This design was run with a modified .lib file in place of the original IHP SG13G2 PDK's. Gate delays, capacitances and power were changed (see the excerpt below), so these are not the results of the original IHP SG13G2. The PDK's .lef, .gds and wire RC files are unchanged.

<file path="config.mk">
export PLATFORM = ihp-sg13g2
export DESIGN_NAME = controlador_pedidos
export DESIGN_NICKNAME = d
export VERILOG_FILES = /design/src/rtl/controlador_pedidos.sv
export SDC_FILE = /design/constraint.sdc
export NUM_CORES = 1
export LEC_CHECK = 0
export BUFFER_PORTS_ARGS = -buffer_cell sg13g2_buf_1
export CAP_MARGIN = 25
export CORE_MARGIN = 20
export CORE_UTILIZATION = 55
export DETAILED_ROUTE_END_ITERATION = 8
export GPL_ROUTABILITY_DRIVEN = 1
export LIB_FILES = /design/modified/sg13g2_stdcell_typ_1p20V_25C.lib
export MAX_ROUTING_LAYER = Metal4
export PLACE_DENSITY = 0.8
export SLEW_MARGIN = 30
export SYNTH_ARGS = -nofsm -noshare
export SYNTH_HDL_FRONTEND = slang
export SYNTH_SLANG_ARGS = --single-unit
</file>
<file path="constraint.sdc">
create_clock -name clk -period 0.95 [get_ports clk]
set_clock_uncertainty 0.05 [all_clocks]
set_input_delay 0.0475 -clock clk [delete_from_list [all_inputs] [get_ports clk]]
set_output_delay 0.0475 -clock clk [all_outputs]
set_load 0.02 [all_outputs]
</file>
<file path="src/rtl/controlador_pedidos.sv">
// -----------------------------------------------------------------------------
// controlador_pedidos
// Order controller for a coffee machine. It keeps a count of pending orders,
// dispatches one at a time to the machine with a single-cycle start pulse,
// follows the machine's state code until the extraction is finished, and
// declares a sticky error if the machine stalls for too long.
//
// Parameters
//   PROF           maximum number of pending orders (1..7)
//   TIMEOUT        wait cycles allowed in a waiting state before ERRO (1..255)
//
// Ports
//   clk            clock, rising edge
//   rst_n          asynchronous active-low reset
//   pedido         one new order per cycle sampled high
//   maq_state      machine state code (1 = idle, 9 = extraction)
//   start          one-cycle dispatch request (high while in DISPARO)
//   fila_cont      number of pending orders
//   fila_cheia     high when fila_cont == PROF
//   pedido_perdido one-cycle pulse after an order was dropped
//   servidos       completed coffees, saturating at 255
//   ocupado        high in DISPARO, AGUARDA_INICIO and AGUARDA_FIM
//   erro_timeout   high while in ERRO
// -----------------------------------------------------------------------------
module controlador_pedidos #(
    parameter int PROF    = 4,
    parameter int TIMEOUT = 32
) (
    input  logic       clk,
    input  logic       rst_n,
    input  logic       pedido,
    input  logic [3:0] maq_state,
    output logic       start,
    output logic [2:0] fila_cont,
    output logic       fila_cheia,
    output logic       pedido_perdido,
    output logic [7:0] servidos,
    output logic       ocupado,
    output logic       erro_timeout
);

    localparam logic [2:0] OCIOSO         = 3'd0;
    localparam logic [2:0] DISPARO        = 3'd1;
    localparam logic [2:0] AGUARDA_INICIO = 3'd2;
    localparam logic [2:0] AGUARDA_FIM    = 3'd3;
    localparam logic [2:0] ERRO           = 3'd4;

    localparam logic [3:0] MAQ_IDLE     = 4'd1;
    localparam logic [3:0] MAQ_EXTRACAO = 4'd9;

    localparam logic [2:0] PROF_C       = 3'(PROF);
    // The timer holds the number of wait cycles already spent, so the cycle
    // seen with TIMEOUT-1 is the last one allowed before ERRO.
    localparam logic [7:0] TIMEOUT_LAST = 8'(TIMEOUT - 1);

    logic [2:0] state_q, state_d;
    logic [7:0] timer_q, timer_d;
    logic [2:0] fila_q, fila_d;
    logic [7:0] servidos_q, servidos_d;
    logic       perdido_q, perdido_d;
    logic       deq;

    // Dequeue happens on the edge that leaves DISPARO.
    assign deq = (state_q == DISPARO);

    // NOTE: every signal written here gets a default first, so no path
    // leaves it unassigned and no latch is inferred.
    always_comb begin
        state_d    = state_q;
        timer_d    = timer_q;
        servidos_d = servidos_q;

        case (state_q)
            OCIOSO: begin
                if (fila_q != 3'd0 && maq_state == MAQ_IDLE) begin
                    state_d = DISPARO;
                end
            end
            DISPARO: begin
                state_d = AGUARDA_INICIO;
            end
            AGUARDA_INICIO: begin
                // Exit condition is tested first so it wins over the timeout.
                if (maq_state != MAQ_IDLE) begin
                    state_d = AGUARDA_FIM;
                end else if (timer_q == TIMEOUT_LAST) begin
                    state_d = ERRO;
                end else begin
                    timer_d = timer_q + 8'd1;
                end
            end
            AGUARDA_FIM: begin
                if (maq_state == MAQ_EXTRACAO) begin
                    state_d = OCIOSO;
                    if (servidos_q != 8'hFF) begin
                        servidos_d = servidos_q + 8'd1;
                    end
                end else if (timer_q == TIMEOUT_LAST) begin
                    state_d = ERRO;
                end else begin
                    timer_d = timer_q + 8'd1;
                end
            end
            ERRO: begin
                state_d = ERRO;
            end
            default: begin
                state_d = OCIOSO;
            end
        endcase

        if (state_d != state_q) begin
            timer_d = 8'd0;
        end
    end

    // Queue counter: a simultaneous enqueue and dequeue cancel out, so an
    // order arriving in DISPARO is never dropped even with a full queue.
    always_comb begin
        fila_d    = fila_q;
        perdido_d = 1'b0;
        if (pedido && !deq) begin
            if (fila_q < PROF_C) begin
                fila_d = fila_q + 3'd1;
            end else begin
                perdido_d = 1'b1;
            end
        end else if (!pedido && deq) begin
            fila_d = fila_q - 3'd1;
        end
    end

    // NOTE: sequential state uses non-blocking assignments so every register
    // samples the pre-edge values of the others.
    always_ff @(posedge clk or negedge rst_n) begin
        if (!rst_n) begin
            state_q    <= OCIOSO;
            timer_q    <= 8'd0;
            fila_q     <= 3'd0;
            servidos_q <= 8'd0;
            perdido_q  <= 1'b0;
        end else begin
            state_q    <= state_d;
            timer_q    <= timer_d;
            fila_q     <= fila_d;
            servidos_q <= servidos_d;
            perdido_q  <= perdido_d;
        end
    end

    // Outputs are decoded from registered state only.
    assign start          = (state_q == DISPARO);
    assign fila_cont      = fila_q;
    assign fila_cheia     = (fila_q == PROF_C);
    assign pedido_perdido = perdido_q;
    assign servidos       = servidos_q;
    assign ocupado        = (state_q == DISPARO) || (state_q == AGUARDA_INICIO) ||
                            (state_q == AGUARDA_FIM);
    assign erro_timeout   = (state_q == ERRO);

endmodule

</file>
<file path="ihp-sg13g2_excerpts/config.mk">
# Some lines of ihp-sg13g2/config.mk
# A value set with ?= is a default, which the design's own settings replace.
export DONT_USE_CELLS += \
sg13g2_lgcp_1 \
sg13g2_sighold \
sg13g2_slgcp_1 \
sg13g2_dfrbp_2
export IO_PLACER_V ?= Metal2
export IO_PLACER_H ?= Metal3
export CORE_MARGIN ?= 17.5
export PLACE_DENSITY ?= 0.65
export MIN_ROUTING_LAYER    ?= Metal2
export MAX_ROUTING_LAYER    ?= Metal5
</file>
<file path="ihp-sg13g2_excerpts/tech.lef">
# Some lines of ihp-sg13g2/lef/sg13g2_tech.lef
LAYER Metal1
  TYPE ROUTING ;
  DIRECTION HORIZONTAL ;
  PITCH 0.42 ;
  WIDTH 0.16 ;
END Metal1
LAYER Metal2
  TYPE ROUTING ;
  DIRECTION VERTICAL ;
  PITCH 0.48 ;
  WIDTH 0.20 ;
END Metal2
LAYER Metal3
  TYPE ROUTING ;
  DIRECTION HORIZONTAL ;
  PITCH 0.42 ;
  WIDTH 0.20 ;
END Metal3
LAYER Metal4
  TYPE ROUTING ;
  DIRECTION VERTICAL ;
  PITCH 0.48 ;
  WIDTH 0.20 ;
END Metal4
LAYER Metal5
  TYPE ROUTING ;
  DIRECTION HORIZONTAL ;
  PITCH 0.42 ;
  WIDTH 0.20 ;
END Metal5
# Some lines of ihp-sg13g2/lef/sg13g2_stdcell.lef
SITE CoreSite
  CLASS CORE ;
  SIZE 0.48 BY 3.78 ;
END CoreSite
</file>
<file path="ihp-sg13g2_excerpts/setRC.tcl">
# Some lines of ihp-sg13g2/setRC.tcl
# Resistance in kohm and capacitance in pF, per um of wire. Final timing uses extracted values instead.
set_layer_rc -layer Metal2 -resistance 2.53519E-03 -capacitance 1.69121E-04
set_layer_rc -layer Metal3 -resistance 1.54329E-03 -capacitance 1.82832E-04
set_layer_rc -layer Metal4 -resistance 6.31424E-04 -capacitance 1.66454E-04
set_layer_rc -layer Metal5 -resistance 6.84051E-04 -capacitance 8.57431E-05
set_wire_rc -signal -resistance 2.07259E-03 -capacitance 1.73072E-04
set_wire_rc -clock -resistance 2.48603E-03 -capacitance 1.44812E-04
</file>
<file path="ihp-sg13g2_excerpts/modified/cells.lib">
/* modified .lib (not the original values) */
/* Excerpt of the modified library that the flow read. It holds, for a selection of cell families,
   the type with the most total area after synthesis of run 1. Some cells of the worst setup path
   after layout of run 1 are included. Some of that path's arcs have their delay table, with only
   the index points near the path's slews and loads. Further tables are examples, with their first
   few index points only. Everything else is left out. */
/* /design/modified/sg13g2_stdcell_typ_1p20V_25C.lib (modified) */
library (sg13g2_stdcell_typ_1p20V_25C) {
  delay_model : table_lookup;
  capacitive_load_unit (1,pf);
  leakage_power_unit : "1pW";
  time_unit : "1ns";
  voltage_unit : "1V";
  nom_voltage : 1.2;
  power_lut_template (POWER_7x7ds1) {
    variable_1 : input_transition_time;
    variable_2 : total_output_net_capacitance;
  }
  lu_table_template (TIMING_DELAY_7x7ds1) {
    variable_1 : input_net_transition;
    variable_2 : total_output_net_capacitance;
  }
  power_lut_template (passive_POWER_7x1ds1) {
    variable_1 : input_transition_time;
  }
  cell (sg13g2_a21oi_1) {
    area : 9.072;
    cell_leakage_power : 44.646;
    pin (Y) {
      direction : "output";
      function : "!((A1*A2)+B1)";
      max_capacitance : 0.3;
      timing () {
        related_pin : "A1";
        timing_sense : negative_unate;
        timing_type : combinational;
        cell_rise (TIMING_DELAY_7x7ds1) {
          index_1 ("0.0966, 0.174, 0.3294");
          index_2 ("0.001, 0.0234");
          values ( \
            "0.0770067, 0.223832", \
            "0.0919408, 0.252759", \
            "0.110495, 0.303774" \
          );
        }
      }
      internal_power () {
        related_pin : "B1";
        rise_power (POWER_7x7ds1) {
          index_1 ("0.0186, 0.0966");
          index_2 ("0.001, 0.0234, 0.039");
          values ( \
            "0.00138901, 0.00166615, 0.00164058", \
            "0.00135219, 0.00151201, 0.00154175" \
          );
        }
      }
    }
    pin (A1) {
      direction : "input";
      capacitance : 0.00241114;
      rise_capacitance : 0.00238874;
      fall_capacitance : 0.00243354;
    }
    pin (A2) {
      direction : "input";
      capacitance : 0.00243959;
      rise_capacitance : 0.00247666;
      fall_capacitance : 0.00240253;
    }
    pin (B1) {
      direction : "input";
      capacitance : 0.00230263;
      rise_capacitance : 0.00235904;
      fall_capacitance : 0.00224623;
    }
  }
  cell (sg13g2_and2_1) {
    area : 9.072;
    cell_leakage_power : 74.3094;
    pin (X) {
      direction : "output";
      function : "(A*B)";
      max_capacitance : 0.3;
      timing () {
        related_pin : "A";
        timing_sense : positive_unate;
        timing_type : combinational;
        cell_rise (TIMING_DELAY_7x7ds1) {
          index_1 ("0.0186, 0.0966, 0.174");
          index_2 ("0.001, 0.0234, 0.039");
          values ( \
            "0.0470712, 0.0959082, 0.126937", \
            "0.0699259, 0.119454, 0.150429", \
            "0.0849238, 0.135038, 0.166174" \
          );
        }
      }
    }
    pin (A) {
      direction : "input";
      capacitance : 0.00203405;
      rise_capacitance : 0.0020355;
      fall_capacitance : 0.00203259;
    }
    pin (B) {
      direction : "input";
      capacitance : 0.0020289;
      rise_capacitance : 0.0020716;
      fall_capacitance : 0.00198619;
    }
  }
  cell (sg13g2_buf_8) {
    area : 23.5872;
    cell_leakage_power : 256.295;
    pin (X) {
      direction : "output";
      function : "A";
      max_capacitance : 2.4;
      timing () {
        related_pin : "A";
        timing_sense : positive_unate;
        timing_type : combinational;
        cell_rise (TIMING_DELAY_7x7ds1) {
          index_1 ("0.0186, 0.0966, 0.174");
          index_2 ("0.001, 0.1872, 0.312");
          values ( \
            "0.0329635, 0.0759395, 0.101821", \
            "0.0552703, 0.0989401, 0.124734", \
            "0.0697828, 0.114611, 0.140349" \
          );
        }
      }
    }
    pin (A) {
      direction : "input";
      capacitance : 0.0077092;
      rise_capacitance : 0.00783797;
      fall_capacitance : 0.00758045;
    }
  }
  cell (sg13g2_dfrbpq_1) {
    area : 48.9888;
    cell_leakage_power : 306.31;
    pin (Q) {
      direction : "output";
      function : "IQ";
      max_capacitance : 0.3;
      timing () {
        related_pin : "CLK";
        timing_sense : non_unate;
        timing_type : rising_edge;
        cell_fall (TIMING_DELAY_7x7ds1) {
          index_1 ("0.0186, 0.0966, 0.174");
          index_2 ("0.001, 0.0234, 0.039");
          values ( \
            "0.0956567, 0.129653, 0.151113", \
            "0.118974, 0.153049, 0.174594", \
            "0.13465, 0.168706, 0.190228" \
          );
        }
      }
    }
    pin (CLK) {
      direction : "input";
      capacitance : 0.00288047;
      rise_capacitance : 0.00308812;
      fall_capacitance : 0.0026382;
      internal_power () {
        rise_power (passive_POWER_7x1ds1) {
          index_1 ("0.0186, 0.0966");
          values ( \
            "0.00729089, 0.00703593" \
          );
        }
      }
    }
    pin (D) {
      direction : "input";
      capacitance : 0.0014764;
      rise_capacitance : 0.00146591;
      fall_capacitance : 0.00148691;
    }
    pin (RESET_B) {
      direction : "input";
      capacitance : 0.00529013;
      rise_capacitance : 0.00530045;
      fall_capacitance : 0.00528152;
    }
    ff (IQ,IQN) {
      clear : "RESET_B'";
      clocked_on : "CLK";
      next_state : "D";
    }
  }
  cell (sg13g2_inv_1) {
    area : 5.4432;
    cell_leakage_power : 28.9815;
    pin (Y) {
      direction : "output";
      function : "!(A)";
      max_capacitance : 0.3;
      timing () {
        related_pin : "A";
        timing_sense : negative_unate;
        timing_type : combinational;
        cell_rise (TIMING_DELAY_7x7ds1) {
          index_1 ("0.0186, 0.0966");
          index_2 ("0.001, 0.0234");
          values ( \
            "0.0203591, 0.0840479", \
            "0.0394351, 0.126105" \
          );
        }
      }
    }
    pin (A) {
      direction : "input";
      capacitance : 0.00286745;
      rise_capacitance : 0.0029192;
      fall_capacitance : 0.00281571;
    }
  }
  cell (sg13g2_mux2_1) {
    area : 18.144;
    cell_leakage_power : 184.754;
    pin (X) {
      direction : "output";
      function : "(!S*A0)+(S*A1)";
      max_capacitance : 0.3;
      timing () {
        related_pin : "A0";
        timing_sense : positive_unate;
        timing_type : combinational;
        cell_rise (TIMING_DELAY_7x7ds1) {
          index_1 ("0.0186, 0.0966, 0.174");
          index_2 ("0.001, 0.0234");
          values ( \
            "0.0419918, 0.0795274", \
            "0.0608677, 0.0985802", \
            "0.0737127, 0.1119" \
          );
        }
      }
    }
    pin (A0) {
      direction : "input";
      capacitance : 0.00272494;
      rise_capacitance : 0.00276655;
      fall_capacitance : 0.00268332;
    }
    pin (A1) {
      direction : "input";
      capacitance : 0.00282692;
      rise_capacitance : 0.00286836;
      fall_capacitance : 0.00278547;
    }
    pin (S) {
      direction : "input";
      capacitance : 0.0049493;
      rise_capacitance : 0.00499466;
      fall_capacitance : 0.00490395;
    }
  }
  cell (sg13g2_nand4_1) {
    area : 10.8864;
    cell_leakage_power : 43.0387;
    pin (Y) {
      direction : "output";
      function : "!(A*B*C*D)";
      max_capacitance : 0.3;
      timing () {
        related_pin : "C";
        timing_sense : negative_unate;
        timing_type : combinational;
        cell_fall (TIMING_DELAY_7x7ds1) {
          index_1 ("0.0966, 0.174, 0.3294");
          index_2 ("0.0234, 0.039");
          values ( \
            "0.246908, 0.352622", \
            "0.269326, 0.375638", \
            "0.309592, 0.419298" \
          );
        }
      }
    }
    pin (A) {
      direction : "input";
      capacitance : 0.00312942;
      rise_capacitance : 0.00316369;
      fall_capacitance : 0.00309514;
    }
    pin (B) {
      direction : "input";
      capacitance : 0.00328127;
      rise_capacitance : 0.00338661;
      fall_capacitance : 0.00317592;
    }
    pin (C) {
      direction : "input";
      capacitance : 0.00330169;
      rise_capacitance : 0.00342088;
      fall_capacitance : 0.00318249;
    }
    pin (D) {
      direction : "input";
      capacitance : 0.00326928;
      rise_capacitance : 0.00340218;
      fall_capacitance : 0.00313639;
    }
  }
  cell (sg13g2_nor2b_1) {
    area : 9.072;
    pin (Y) {
      direction : "output";
      function : "!(A+!B_N)";
      max_capacitance : 0.3;
      timing () {
        related_pin : "A";
        timing_sense : negative_unate;
        timing_type : combinational;
        cell_rise (TIMING_DELAY_7x7ds1) {
          index_1 ("0.0186, 0.0966, 0.174");
          index_2 ("0.001, 0.0234");
          values ( \
            "0.0236657, 0.112619", \
            "0.0390302, 0.136251", \
            "0.0473129, 0.158657" \
          );
        }
      }
    }
    pin (A) {
      direction : "input";
      capacitance : 0.00266037;
      rise_capacitance : 0.00272762;
      fall_capacitance : 0.00259312;
    }
    pin (B_N) {
      direction : "input";
      capacitance : 0.002062;
      rise_capacitance : 0.00208948;
      fall_capacitance : 0.00203452;
    }
  }
  cell (sg13g2_nor3_1) {
    area : 9.072;
    cell_leakage_power : 62.7555;
    pin (Y) {
      direction : "output";
      function : "!(A+B+C)";
      max_capacitance : 0.3;
    }
    pin (A) {
      direction : "input";
      capacitance : 0.00273999;
      rise_capacitance : 0.00270282;
      fall_capacitance : 0.00277716;
    }
    pin (B) {
      direction : "input";
      capacitance : 0.00275026;
      rise_capacitance : 0.00274151;
      fall_capacitance : 0.00275901;
    }
    pin (C) {
      direction : "input";
      capacitance : 0.00263787;
      rise_capacitance : 0.00270832;
      fall_capacitance : 0.00256742;
    }
  }
  cell (sg13g2_o21ai_1) {
    area : 9.072;
    cell_leakage_power : 58.2544;
    pin (Y) {
      direction : "output";
      function : "!((A1+A2)*B1)";
      max_capacitance : 0.3;
      timing () {
        related_pin : "A1";
        timing_sense : negative_unate;
        timing_type : combinational;
        cell_rise (TIMING_DELAY_7x7ds1) {
          index_1 ("0.0186, 0.0966");
          index_2 ("0.001, 0.0234");
          values ( \
            "0.0407733, 0.136412", \
            "0.0581625, 0.15618" \
          );
        }
      }
    }
    pin (A1) {
      direction : "input";
      capacitance : 0.00266352;
      rise_capacitance : 0.0027367;
      fall_capacitance : 0.00259035;
    }
    pin (A2) {
      direction : "input";
      capacitance : 0.00263907;
      rise_capacitance : 0.00278676;
      fall_capacitance : 0.00249139;
    }
    pin (B1) {
      direction : "input";
      capacitance : 0.00253561;
      rise_capacitance : 0.0026067;
      fall_capacitance : 0.00246452;
    }
  }
  cell (sg13g2_or4_1) {
    area : 14.5152;
    cell_leakage_power : 49.6436;
    pin (X) {
      direction : "output";
      function : "(A+B+C+D)";
      max_capacitance : 0.3;
      timing () {
        related_pin : "A";
        timing_sense : positive_unate;
        timing_type : combinational;
        cell_rise (TIMING_DELAY_7x7ds1) {
          index_1 ("0.0186, 0.0966, 0.174");
          index_2 ("0.001, 0.0234");
          values ( \
            "0.045934, 0.0932899", \
            "0.0752284, 0.12248", \
            "0.0954713, 0.143563" \
          );
        }
      }
    }
    pin (A) {
      direction : "input";
      capacitance : 0.0024067;
      rise_capacitance : 0.00241895;
      fall_capacitance : 0.00239445;
    }
    pin (B) {
      direction : "input";
      capacitance : 0.00232235;
      rise_capacitance : 0.00235499;
      fall_capacitance : 0.00228972;
    }
    pin (C) {
      direction : "input";
      capacitance : 0.00229188;
      rise_capacitance : 0.00233929;
      fall_capacitance : 0.00224448;
    }
    pin (D) {
      direction : "input";
      capacitance : 0.00221553;
      rise_capacitance : 0.00231251;
      fall_capacitance : 0.00211855;
    }
  }
  cell (sg13g2_xor2_1) {
    area : 14.5152;
    cell_leakage_power : 64.686;
    pin (X) {
      direction : "output";
      function : "(A^B)";
      max_capacitance : 0.3;
      timing () {
        related_pin : "A";
        timing_sense : non_unate;
        timing_type : combinational;
        cell_rise (TIMING_DELAY_7x7ds1) {
          index_1 ("0.0186, 0.0966, 0.174");
          index_2 ("0.001, 0.0234, 0.039");
          values ( \
            "0.0475682, 0.15444, 0.227637", \
            "0.0707451, 0.181251, 0.254686", \
            "0.0849285, 0.20382, 0.27787" \
          );
        }
      }
      internal_power () {
        related_pin : "B";
        rise_power (POWER_7x7ds1) {
          index_1 ("0.0186, 0.0966");
          index_2 ("0.001, 0.0234");
          values ( \
            "0.00660518, 0.00621598", \
            "0.00595742, 0.00590582" \
          );
        }
      }
    }
    pin (A) {
      direction : "input";
      capacitance : 0.00517074;
      rise_capacitance : 0.00523229;
      fall_capacitance : 0.00510919;
    }
    pin (B) {
      direction : "input";
      capacitance : 0.00462205;
      rise_capacitance : 0.00469509;
      fall_capacitance : 0.00454901;
    }
  }
}
</file>
Results with the modified .lib:
# == Word-level counts from Yosys, hierarchy flattened ==
# Index checks and enable logic that the tools add are counted.
# op_classes
n_mul,0
n_eq_ne,14
magnitude_cmp,1
n_shift,0
muxes,15
n_reduce_logical,14
n_addsub,4
bitwise_logic,0
n_div,0
# ops
operator,count
8-bit two-way mux,4
3-bit two-way mux,7
"8-bit by 1-bit adder with 8-bit output, second input constant",2
8-bit case mux with 2 select lines,1
3-bit case mux with 5 select lines,1
"8-bit by 5-bit equality test with 1-bit output, second input constant",1
"8-bit != test, second input constant",1
"3-bit by 2-bit equality test with 1-bit output, second input constant",2
"3-bit equality test, second input constant",2
"3-bit != test, second input constant",2
3-bit AND reduction,2
3-bit nonzero test,2
"4-bit by 1-bit equality test with 1-bit output, second input constant",1
"4-bit equality test, second input constant",1
"4-bit by 1-bit != test with 1-bit output, second input constant",1
"3-bit by 1-bit adder with 3-bit output, second input constant",1
"3-bit by 1-bit equality test with 1-bit output, second input constant",1
1-bit logical AND,3
3-bit zero test,1
"3-bit < comparator, second input constant",1
3-bit != test,1
"3-bit by 1-bit subtractor with 3-bit output, second input constant",1
1-bit zero test,2
1-bit logical OR,2
4 further kinds,5
# word_totals
rom_bits,0
reg_bits,23
in_bits,7
out_inout_bits,16
latchBits,0
ramBits,0
mem_count,0

# == Logic depth before layout (Yosys ltp) ==
# Gate-level depths: netlist of run 1.
# depth
word_depth,7
depth_mapped,5
mapped_depth_nobuf,4

# == Worst setup path after synthesis of run 1 ==
# No wires, ideal clock.
# synth_timing
path_type,register to register
from,register state_q[1]
to,register servidos_q[3] (netlist: servidos[3])
t_required_ps,825
slack_ps,220
synth_period_minus_slack_ps,730
path_stages_with_launch,5
arrival_ps,605
cell_sequence,dfrbpq_1 > nor2b_1 > nand4_1 > nor4_1 > xor2_1
# synth_between
elab_chain_cells,2
# synth_lines
item,line,text
"start, declared",56,"logic [2:0] state_q, state_d;"
"start signal, assigned",143,state_q <= state_d;
3-bit by 2-bit equality test with 1-bit output,73,case (state_q)
3-bit AND reduction (no source line),-,
"end signal, assigned",146,servidos_q <= servidos_d;
"end, declared",59,"logic [7:0] servidos_q, servidos_d;"
# Every way passes these cells.
# A chain may end at the register's enable or synchronous reset.

# == Final worst setup path of run 1 ==
# layout_timing
from,register state_q[2]
to,register timer_q[3]
# layout_between
elab_chain_cells,6
# layout_lines
item,line,text
3-bit two-way mux,"86, 98",
"3-bit two-way mux, on equally long branches","93, 84",
3-bit case mux with 5 select lines,73,
3-bit != test,112,if (state_d != state_q) begin
3-bit != test (no source line) / 3-bit nonzero test (equally long branches),-,
3-bit AND reduction (no source line),-,
"end signal, assigned",144,timer_q <= timer_d;
"end, declared",57,"logic [7:0] timer_q, timer_d;"
# Several ways; a longest one is shown, not always the timed one.

# == Use of the excerpt's cells after synthesis of run 1 ==
# synth_cell_usage
cell,count,area_um2
dfrbpq_1,23,1126.7
xor2_1,9,130.6
a21oi_1,14,127.0
nand4_1,8,87.1
and2_1,6,54.4
nor3_1,6,54.4
o21ai_1,5,45.4
inv_1,7,38.1
nor2b_1,4,36.3
or4_1,2,29.0
buf_8,1,23.6
mux2_1,1,18.1
other types (13),43,444.4
all cells,129,2215.3

# == Worst setup path after layout of run 1, arc by arc ==
# With extracted wires. A load is pins plus wire; the timer also models wire resistance, so a delay can differ from the table's value at that load.
# layout_launch
path_type,register to register
launch_clk_at_ns,0.1134
# layout_arcs
cell,arc,edge_in_out,input_wire_delay_ns,input_slew_ns,output_load_pF,arc_delay_ns
dfrbpq_1,CLK to Q,rise to fall,0.0000,0.0430,0.0332,0.1502
nor2b_1,A to Y,fall to rise,0.0004,0.0666,0.0223,0.1222
nand4_1,C to Y,rise to fall,0.0002,0.1338,0.0314,0.3122
a21oi_1,A1 to Y,fall to rise,0.0001,0.3138,0.0049,0.1414
# layout_capture
arrival_ns,0.8401
t_required_ns,0.9306
slack_ns,0.0905

Results with the modified .lib:
==> qor.tcl, run 1 <==
set qor(timing.fmax_mhz) 1163
set qor(die_y_um) 103.5
set qor(timing.setup.tns_ns) 0
set qor(ctsRootBufferMaster) {buf_2}
set qor(drv_fanout) 0
set qor(min-delay-path-class) {in -> async}
set qor(place_area_mm2) 0.002373
set qor(drv_cap) 0
set qor(die_area_mm2) 0.01071
set qor(clock-sinks) 23
set qor(setup_repair_after_global_routing_missed_its_margin) {false}
set qor(post_cts_resize_count) 0
set qor(setup.worst_path.start_class) {register}
set qor(std_cell_rows) 16
set qor(synth-compound-area-share_pct) 9.905
set qor(ys_top_cells_by_area) {dfrbpq_1, xor2_1, a21oi_1}
set qor(detail_route.iter0.violations) 56
set qor(design.final.nets) 167
set qor(synthXorXnorAreaFrac_pct) 9.829
set qor(wl_per_cell_um) 23.86
set qor(avgSynthCellArea_um2) 17.17
set qor(final_period_minus_worst_setup_slack_ns) 0.8595
set qor(drt_first_pass_iters) 4
set qor(synth.lib_cells_used.distinct) 25
set qor(worstSkewPairLatency_ns) 0.11
set qor(worst_slew_margin_rel_pct) 87.49
set qor(gp_congestion) 0.6136
set qor(worstPathRequired_ns) 0.93
set qor(postSynthRegisterBits) 23
set qor(timing.rr.end) {timer_q[3]}
set qor(syn_to_final_growth_pct) 9.419
set qor(dominantRegCellSynth) {dfrbpq_1}
set qor(synth-warning-count) 1
set qor(final_area_mm2) 0.002424
set qor(timing_worst_slew_pin_value_ns) 0.3138
set qor(ys_top_cells_by_count) {dfrbpq_1, a21oi_1, xor2_1}
set qor(yosys-mux-area-fraction_pct) 0.8190
set qor(layout_cell_share_with_drive_strength_beyond_1_pct) 5.031
set qor(clock_tree.htree_level_count) 2
set qor(critical_path.endpoint_type) {register}
set qor(grt_max_degree) 9
set qor(timing.critical_path.fanout_max) 8
set qor(synth_comb_area_leader) {simple AND/OR/NAND/NOR gates}
set qor(dpl.hpwl_mm) 2.814
set qor(result_of_the_run) {finished clean}
set qor(post-synth-top-area-fraction_pct) 50.86
set qor(slew_violations) 0
set qor(post-layout-total-power_mw) 2.079
set qor(synthSimpleGateAreaFrac_pct) 25.14
set qor(die_width_um) 103.5
set qor(netlist_area_mm2) 0.002215
set qor(synth_nets) 136
set qor(hold-worst-slack_ns) 0.06522
set qor(io_buffers) 22
set qor(floorplan.initialDensity_pct) 58.25
set qor(dr_total_vias) 1020
set qor(first_pass_grt_wire_length_mm) 6.177
set qor(antenna_cells) 0
set qor(timing_worst_setup_path_type) {reg -> reg}
set qor(io_pins) 23
set qor(power_density_mw_per_mm2) 857.5
set qor(tapCellCount) 0
set qor(hold_buffers) 0
set qor(ant_nets) 0
set qor(grt_util_all_layers_pct) 7.426
set qor(clkTransAtPathRegs_ns) 0.04
set qor(post-route-drc-count) 0
set qor(first_global_vias) 1020
set qor(cp.arrival_ns) 0.84
set qor(synth_cells) 129
set qor(post-synth-top-area-cell) {dfrbpq_1}
set qor(vias_per_cell) 6.415
set qor(initial_antenna_violation_count) 0
set qor(worst_r2r_startpoint) {state_q[2]}
set qor(routed_wl_mm) 3.793
set qor(clk_path_buf_depth) 2
set qor(finalSetupViolations) 0
set qor(critPathLaunch) {state_q[2]}
set qor(fin_crit_sh_pct) 90.48
set qor(cell_depth_of_the_worst_flop_to_flop_path) 3
set qor(clock_tree_from_tritoncts) {built}
set qor(cellLeakagePower_nw) 44.48
set qor(timing.final.hold_violations) 0
set qor(global_route.overflow_total) 0
set qor(synth.most_common_cell) {dfrbpq_1}
set qor(synth-seq-area-share_pct) 50.86
set qor(ir_worst_vdd_v) 0.005546
set qor(worst-r2r-setup-slack_ns) 0.09
set qor(number_of_cts_inserted_buffers) 5
set qor(endpoint) {timer_q[3]}
set qor(core_region_area_mm2) 0.003803
set qor(postCtsSetupRepairBufs) 0
## how the worst min path moves through the flow
stage / slack (ns) / cells after the start / end
final: 0.07 / 1 / timer_q[5]
after CTS: 0.07 / 1 / timer_q[5]
after floorplan: 0.06 / 0 / fila_cont[0]
after detailed placement: 0.13 / 1 / servidos[3]
after global routing: 0.07 / 1 / timer_q[5]
after global placement: 0.13 / 1 / servidos[3]
## worst max-delay path: stages, from the launching register on
cell and delay (ns):
dfrbpq_1 0.15, nor2b_1 0.12, nand4_1 0.31, a21oi_1 0.14
## state kept, by name, indices dropped and copies added, names as in the netlist
signal	count
servidos	8
timer_q	8
fila_cont	3
state_q	3
pedido_perdido	1
## cell families after synthesis
logic type	Yosys count
muxes	1
buffers and inverters	10
DFF	23
and+or+nand+nor	57
xor gates and xnor gates	15
AOI/OAI and AO/OA	23
## report_power, final
| group | switching [mW] | internal [mW] |
|---|---|---|
| clock | 0.210 | 0.103 |
| combinational | 0.349 | 0.202 |
| sequential | 0.158 | 1.06 |
## layout make-up
class,count,area [um2]
Fill cell,210,1379
Sequential cell,23,1127
Multi-Input combinational cell,96,1012
Timing Repair Buffer,27,196.0
Clock buffer,5,45.36
Inverter,7,38.10
Clock inverter,1,5.443
## layout by cell type, fill, tap and decap left out, types with 5 or more instances in the layout
| master | n |
|---|---|
| buf_1 | 27 |
| o21ai_1 | 5 |
| nand2_1 | 7 |
| nand4_1 | 8 |
| nand3_1 | 6 |
| dfrbpq_1 | 23 |
| a21oi_1 | 14 |
| and2_1 | 6 |
| xnor2_1 | 6 |
| buf_2 | 5 |
| nor2_1 | 6 |
| nor3_1 | 6 |
| xor2_1 | 9 |
| inv_1 | 8 |
## routing by layer
metal | vias up | wire length, um | track usage [%]
Metal5 | - | 0 | -
Metal1 | 535 | - | -
Metal2 | 473 | 2059 | 13.47
Metal4 | 0 | 44 | 0
Metal3 | 12 | 1688 | 8.446
## metrics by stage
step	worst slack [ns]	util, %	instances
final	0.09046	63.74	159
after floorplan	0.2201	-	129
after detailed placement	0.1025	62.40	153
after global routing	0.001390	63.74	159
after CTS	0.09333	63.74	159
after global placement	0.1666	62.40	153
(Power assumes the default switching activity.)
==> run 2, diff against run 1 <==
--- a/config.mk
+++ b/config.mk
@@ -5,6 +5,7 @@
 export SDC_FILE = /design/constraint.sdc
 export NUM_CORES = 1
 export LEC_CHECK = 0
+export ABC_CLOCK_PERIOD_IN_PS = 950
 export BUFFER_PORTS_ARGS = -buffer_cell sg13g2_buf_1
 export CAP_MARGIN = 25
 export CORE_MARGIN = 20
@@ -13,7 +14,7 @@
 export GPL_ROUTABILITY_DRIVEN = 1
 export LIB_FILES = /design/modified/sg13g2_stdcell_typ_1p20V_25C.lib
 export MAX_ROUTING_LAYER = Metal4
-export PLACE_DENSITY = 0.8
+export PLACE_DENSITY = 0.79
 export SLEW_MARGIN = 30
 export SYNTH_ARGS = -nofsm -noshare
 export SYNTH_HDL_FRONTEND = slang
Results with the modified .lib:
==> run 2 against run 1 <==
Flip-flop and latch count did not move. Highest routed layer unchanged. Maximum frequency rose by 3.8%. Clock power fell by 6.4%. Wire length fell by 3.4%. Die area did not move. Combinational power barely moved. Sequential share of layout area fell by 0.14 points. Design area rose by 0.30%. Final cell count rose by 0.63%.
==> qor.tcl, run 2 (synthesized netlist as in run 1, its figures left out) <==
set qor(critical_path.endpoint_type) {register}
set qor(die_area_mm2) 0.01071 ;# unchanged
set qor(global_route.overflow_total) 0 ;# unchanged
set qor(worst_r2r_startpoint) {state_q[2]}
set qor(ant_nets) 0 ;# unchanged
set qor(drv_cap) 0 ;# unchanged
set qor(gr-usage-metal4_pct) 0 ;# unchanged
set qor(worstSkewPairLatency_ns) 0.11 ;# about the same
set qor(final_period_minus_worst_setup_slack_ns) 0.8278 ;# -0.03176 ns
set qor(drt_first_pass_iters) 4 ;# unchanged
set qor(final_cell_mix) {buf_1, dfrbpq_1, a21oi_1}
set qor(grtUsagemetal3_pct) 7.500 ;# -0.95 points
set qor(postCtsSetupRepairBufs) 0 ;# unchanged
set qor(fin_crit_sh_pct) 87.13 ;# -3.3 points
set qor(fillCellCount) 197 ;# -6.2%
set qor(die_y_um) 103.5 ;# unchanged
set qor(min-delay-path-class) {in -> async}
set qor(hold_buffers) 0 ;# unchanged
set qor(setup.worst_path.start_class) {register}
set qor(worst-r2r-setup-slack_ns) 0.12 ;# +0.03 ns
set qor(grt_util_all_layers_pct) 7.235 ;# -0.19 points
set qor(cp.arrival_ns) 0.81 ;# -0.03 ns
set qor(clock_tree_from_tritoncts) {built}
set qor(syn_to_final_growth_pct) 9.746
set qor(timing_worst_setup_path_type) {reg -> reg}
set qor(slew_violations) 0 ;# unchanged
set qor(timing.setup.tns_ns) 0 ;# unchanged
set qor(ctsRootBufferMaster) {buf_2}
set qor(power_density_mw_per_mm2) 848.9 ;# -1.0%
set qor(layout_cell_share_with_drive_strength_beyond_1_pct) 5.000 ;# -0.031 points
set qor(result_of_the_run) {finished clean}
set qor(worst_slew_margin_rel_pct) 92.20 ;# +4.7 points
set qor(tapCellCount) 0 ;# unchanged
set qor(dpl.hpwl_mm) 2.985 ;# +6.1%
set qor(clk_path_buf_depth) 2 ;# unchanged
set qor(io_pins) 23 ;# unchanged
set qor(finalSetupViolations) 0 ;# unchanged
set qor(post_cts_resize_count) 0 ;# unchanged
set qor(initial_antenna_violation_count) 0 ;# unchanged
set qor(clkTransAtPathRegs_ns) 0.04 ;# about the same
set qor(critPathLaunch) {state_q[2]}
set qor(multi_input_comb_area_mm2) 0.001012 ;# unchanged
set qor(io_buffers) 22 ;# unchanged
set qor(regArea_mm2) 0.001127 ;# unchanged
set qor(timing.final.hold_violations) 0 ;# unchanged
set qor(first_global_vias) 1013 ;# -0.69%
set qor(post-layout-total-power_mw) 2.064 ;# -0.71%
set qor(number_of_cts_inserted_buffers) 5 ;# unchanged
set qor(core_region_area_mm2) 0.003803 ;# unchanged
set qor(cellLeakagePower_nw) 45.62 ;# +2.5%
set qor(clock_tree.htree_level_count) 2 ;# unchanged
set qor(die_width_um) 103.5 ;# unchanged
set qor(gp_congestion) 0.6293 ;# +2.6%
set qor(floorplan.initialDensity_pct) 58.25 ;# unchanged
set qor(std_cell_rows) 16 ;# unchanged
set qor(layout.cells.non_filler) 160 ;# +0.63%
set qor(placed_cells_incl_taps) 154 ;# +0.65%
set qor(ir_worst_vdd_v) 0.007183 ;# +30%
set qor(top_usage_layer) {Metal2}
set qor(setup_repair_after_global_routing_missed_its_margin) {false}
set qor(grt_max_degree) 9 ;# unchanged
set qor(layout.cells.most_common) {buf_1}
set qor(timing.fmax_mhz) 1208 ;# +3.8%
set qor(post-route-drc-count) 0 ;# unchanged
set qor(detail_route.iter0.violations) 92 ;# +64%
set qor(dr_total_vias) 1027 ;# +0.69%
set qor(first_pass_grt_wire_length_mm) 6.192 ;# +0.24%
set qor(endpoint) {servidos[3]}
set qor(wl_per_cell_um) 22.91 ;# -4.0%
set qor(worstPathRequired_ns) 0.93 ;# about the same
set qor(grtUsagemetal2_pct) 14.11 ;# +0.64 points
set qor(vias_per_cell) 6.419 ;# about the same
set qor(design.final.nets) 168 ;# +0.60%
set qor(timing.critical_path.fanout_max) 8 ;# unchanged
set qor(timing_worst_slew_pin_value_ns) 0.1955 ;# -0.1183 ns
set qor(routed_wl_mm) 3.665 ;# -3.4%
set qor(cell_depth_of_the_worst_flop_to_flop_path) 4 ;# +1
set qor(timing.rr.end) {servidos[3]}
set qor(drv_fanout) 0 ;# unchanged
set qor(clock-sinks) 23 ;# unchanged
set qor(antenna_cells) 0 ;# unchanged
==> run 2: cell count changes in the layout (fill, tap and decap cells not counted) <==
cell   previous run  this run
buf_1            27        28
==> run 2: per-stage QoR <==
stage               worst slack [ns]  util (%)  area (um2)  hold WS [ns]
finish                        0.1222     63.93        2431       0.02180
global route                 0.07721     63.93        2431       0.01654
CTS                           0.1290     63.93        2431       0.02097
detailed placement            0.1351     62.60        2380        0.1272
global placement              0.2020     62.60        2380        0.1306
floorplan                     0.2201         -        2215       0.05765
==> run 2: critical path, stage by stage, from the launching register on <==
cell and delay (ns):
dfrbpq_1 0.15, nor2b_1 0.12, nand4_1 0.20, nor4_1 0.14, xor2_1 0.10
==> run 2: worst min path at each step <==
stage | from | endpoint | slack (ns) | cells after the start
floorplan | rst_n | fila_cont[0] | 0.06 | 0
global placement | rst_n | timer_q[4] | 0.13 | 1
detailed placement | rst_n | timer_q[4] | 0.13 | 1
CTS | rst_n | timer_q[4] | 0.02 | 1
global route | rst_n | timer_q[4] | 0.02 | 1
finish | rst_n | timer_q[4] | 0.02 | 1
==> run 2: routing by layer <==
layer,vias up,wire length (um)
Metal2,465,2026
Metal5,-,0
Metal3,24,1537
Metal1,538,-
Metal4,0,101
==> run 2: area by class of cell <==
cell class	instances	area share, %
Timing Repair Buffer	28	8.358
Clock buffer	5	1.866
Multi-Input combinational cell	96	41.64
Sequential cell	23	46.34
Clock inverter	1	0.2239
Inverter	7	1.567
==> run 2: power breakdown <==
part           switching [mW]  total, mW  internal, mW
Clock                   0.189      0.292         0.102
Combinational           0.347      0.554         0.207
Sequential              0.160       1.22          1.06
==> run 3, diff against run 2 <==
--- a/config.mk
+++ b/config.mk
@@ -5,13 +5,12 @@
 export SDC_FILE = /design/constraint.sdc
 export NUM_CORES = 1
 export LEC_CHECK = 0
-export ABC_CLOCK_PERIOD_IN_PS = 950
+export ABC_CLOCK_PERIOD_IN_PS = 800
 export BUFFER_PORTS_ARGS = -buffer_cell sg13g2_buf_1
 export CAP_MARGIN = 25
 export CORE_MARGIN = 20
 export CORE_UTILIZATION = 55
 export DETAILED_ROUTE_END_ITERATION = 8
-export GPL_ROUTABILITY_DRIVEN = 1
 export LIB_FILES = /design/modified/sg13g2_stdcell_typ_1p20V_25C.lib
 export MAX_ROUTING_LAYER = Metal4
 export PLACE_DENSITY = 0.79
==> constraint.sdc (replaced) <==
create_clock -name clk -period 0.8 [get_ports clk]
set_clock_uncertainty 0.05 [all_clocks]
set_input_delay 0.04 -clock clk [delete_from_list [all_inputs] [get_ports clk]]
set_output_delay 0.04 -clock clk [all_outputs]
set_load 0.02 [all_outputs]
Results with the modified .lib:
==> run 3 against run 2 <==
Sequential power is 16% higher. Combinational power is 30% higher. Critical path depth is 1 higher. Final cell count is 3.1% higher. Worst setup slack worse by 0.051 ns. Sequential share of layout area is 0.92 points lower. Total power is 20% higher. Critical path type unchanged. Largest cell class unchanged.
==> qor.tcl, run 3 (synthesized netlist as in run 1, its figures left out) <==
set qor(result_of_the_run) {finished clean}
set qor(core_region_area_mm2) 0.003803 ;# unchanged
set qor(drv_cap) 0 ;# unchanged
set qor(dpl.hpwl_mm) 2.964 ;# -0.72%
set qor(path_cells) {nor2b_2 -> nand4_1 -> buf_1 -> nor4_1 -> xor2_1}
set qor(clock_tree_from_tritoncts) {built}
set qor(die_area_mm2) 0.01071 ;# unchanged
set qor(grt_util_all_layers_pct) 7.712 ;# +0.48 points
set qor(initial_antenna_violation_count) 0 ;# unchanged
set qor(worstPathRequired_ns) 0.78 ;# -0.15 ns
set qor(ir_worst_vdd_v) 0.005468 ;# -24%
set qor(timing.fmax_mhz) 1372 ;# +14%
set qor(finalSetupViolations) 0 ;# unchanged
set qor(fillCellCount) 206 ;# +4.6%
set qor(worst-r2r-setup-slack_ns) 0.07 ;# -0.05 ns
set qor(global_route.overflow_total) 0 ;# unchanged
set qor(fin_crit_sh_pct) 91.08 ;# +3.9 points
set qor(worst_slew_margin_rel_pct) 93.66 ;# +1.5 points
set qor(timing.rr.end) {servidos[3]}
set qor(timing.final.hold_violations) 0 ;# unchanged
set qor(syn_to_final_growth_pct) 11.96
set qor(clk_path_buf_depth) 2 ;# unchanged
set qor(die_y_um) 103.5 ;# unchanged
set qor(design.final.nets) 173 ;# +3.0%
set qor(detail_route.iter0.violations) 48 ;# -48%
set qor(hold_buffers) 0 ;# unchanged
set qor(routed_wl_mm) 3.737 ;# +2.0%
set qor(dr_total_vias) 1067 ;# +3.9%
set qor(ant_nets) 0 ;# unchanged
set qor(setup.worst_path.start_class) {register}
set qor(route.metal4.wl_um) 84 ;# -17%
set qor(critical_path.endpoint_type) {register}
set qor(layout_cell_share_with_drive_strength_beyond_1_pct) 6.667 ;# +1.7 points
set qor(io_buffers) 22 ;# unchanged
set qor(tapCellCount) 0 ;# unchanged
set qor(cell_depth_of_the_worst_flop_to_flop_path) 5 ;# +1
set qor(layout.cells.most_common) {buf_1}
set qor(grt_max_degree) 9 ;# unchanged
set qor(timing_worst_setup_path_type) {reg -> reg}
set qor(clock-sinks) 23 ;# unchanged
set qor(io_pins) 23 ;# unchanged
set qor(timing.critical_path.slowest_cell_delay_ns) 0.15 ;# -0.05 ns
set qor(power_density_mw_per_mm2) 1000 ;# +18%
set qor(critPathLaunch) {state_q[2]}
set qor(clock_tree.htree_level_count) 2 ;# unchanged
set qor(final_cell_mix) {buf_1, dfrbpq_1, a21oi_1}
set qor(worst_r2r_startpoint) {state_q[2]}
set qor(metal2_wirelength_mm) 2.038 ;# +0.59%
set qor(first_global_vias) 1127 ;# +11%
set qor(metal3_length_mm) 1.614 ;# +5.0%
set qor(endpoint) {servidos[3]}
set qor(antenna_cells) 0 ;# unchanged
set qor(wl_per_cell_um) 22.65 ;# -1.1%
set qor(cp.arrival_ns) 0.71 ;# -0.10 ns
set qor(setup_repair_after_global_routing_missed_its_margin) {false}
set qor(vias_per_cell) 6.467 ;# +0.75%
set qor(timing_worst_slew_pin_value_ns) 0.1588 ;# -0.03666 ns
set qor(critPathSlowestCell) {dfrbpq_1}
set qor(die_width_um) 103.5 ;# unchanged
set qor(crit_path_depth) 5 ;# +1
set qor(cellLeakagePower_nw) 42.89 ;# -6.0%
set qor(final_period_minus_worst_setup_slack_ns) 0.7286 ;# -0.09913 ns
set qor(min-delay-path-class) {in -> async}
set qor(final_area_mm2) 0.002480 ;# +2.0%
set qor(floorplan.initialDensity_pct) 58.25 ;# unchanged
set qor(clkTransAtPathRegs_ns) 0.04 ;# about the same
set qor(post-route-drc-count) 0 ;# unchanged
set qor(number_of_cts_inserted_buffers) 5 ;# unchanged
set qor(timing.critical_path.fanout_max) 8 ;# unchanged
set qor(ctsRootBufferMaster) {buf_2}
set qor(worst-path-buf-inv) 1 ;# +1
set qor(timing.critical_path.max_delay_family) {simple AND/OR/NAND/NOR gates}
set qor(drv_fanout) 0 ;# unchanged
set qor(std_cell_rows) 16 ;# unchanged
set qor(place_area_mm2) 0.002411 ;# +1.3%
set qor(drt_first_pass_iters) 4 ;# unchanged
set qor(slew_violations) 0 ;# unchanged
set qor(gp_congestion) 0.6271 ;# -0.35%
set qor(post-layout-total-power_mw) 2.481 ;# +20%
set qor(first_pass_grt_wire_length_mm) 6.638 ;# +7.2%
set qor(worstSkewPairLatency_ns) 0.11 ;# about the same
run 3: changes by cell type in the layout (fill, tap and decap cells not counted), sizes merged:
cell / previous run / this run
buf: 33 / 38
run 3: metal layers:
| layer | track usage, % | up-vias | share of wire (%) |
|---|---|---|---|
| Metal1 | - | 550 | - |
| Metal2 | 14.80 | 486 | 55 |
| Metal3 | 8.176 | 31 | 43 |
| Metal4 | 0 | 0 | 2.2 |
| Metal5 | - | - | 0 |
run 3: area by class of cell:
| class | count | area [um2] | share of cell area [%] |
|---|---|---|---|
| Timing Repair Buffer | 33 | 248.6 | 10.02 |
| Clock buffer | 5 | 45.36 | 1.829 |
| Sequential cell | 23 | 1127 | 45.43 |
| Multi-Input combinational cell | 96 | 1016 | 40.97 |
| Clock inverter | 1 | 5.443 | 0.2195 |
| Inverter | 7 | 38.10 | 1.536 |
run 3: power breakdown:
part	internal (mW)	switching (mW)	total, mW
combinational	0.274	0.445	0.719
sequential	1.26	0.153	1.41
clock	0.121	0.231	0.352
run 3: repair_timing:
item | CTS | global route
resized for setup | 0 | 1
pin swaps | 1 | 0
setup buffers | 1 | 0
setup endpoints to repair | 5 | 3
run 3: how the worst min path moves through the flow:
stage / endpoint / start / slack (ns) / depth (start not counted)
after CTS: servidos[6] / rst_n / 0.04 / 1
after global routing: servidos[7] / rst_n / 0.04 / 1
after detailed placement: servidos[1] / servidos[1] / 0.13 / 1
after floorplan: fila_cont[0] / rst_n / 0.05 / 0
after global placement: servidos[3] / servidos[3] / 0.13 / 1
final: servidos[6] / rst_n / 0.04 / 1
run 3: through the flow:
stage | worst slack [ns] | setup TNS [ns] | hold WS [ns] | util (%) | instances
after global routing | 0.01618 | 0 | 0.04359 | 65.22 | 165
after global placement | 0.03801 | 0 | 0.1300 | 63.41 | 158
after floorplan | 0.07013 | 0 | 0.05015 | - | 129
final | 0.07135 | 0 | 0.03593 | 65.22 | 165
after CTS | 0.02679 | 0 | 0.03854 | 65.12 | 165
after detailed placement | -0.02123 | -0.02567 | 0.1348 | 63.41 | 158
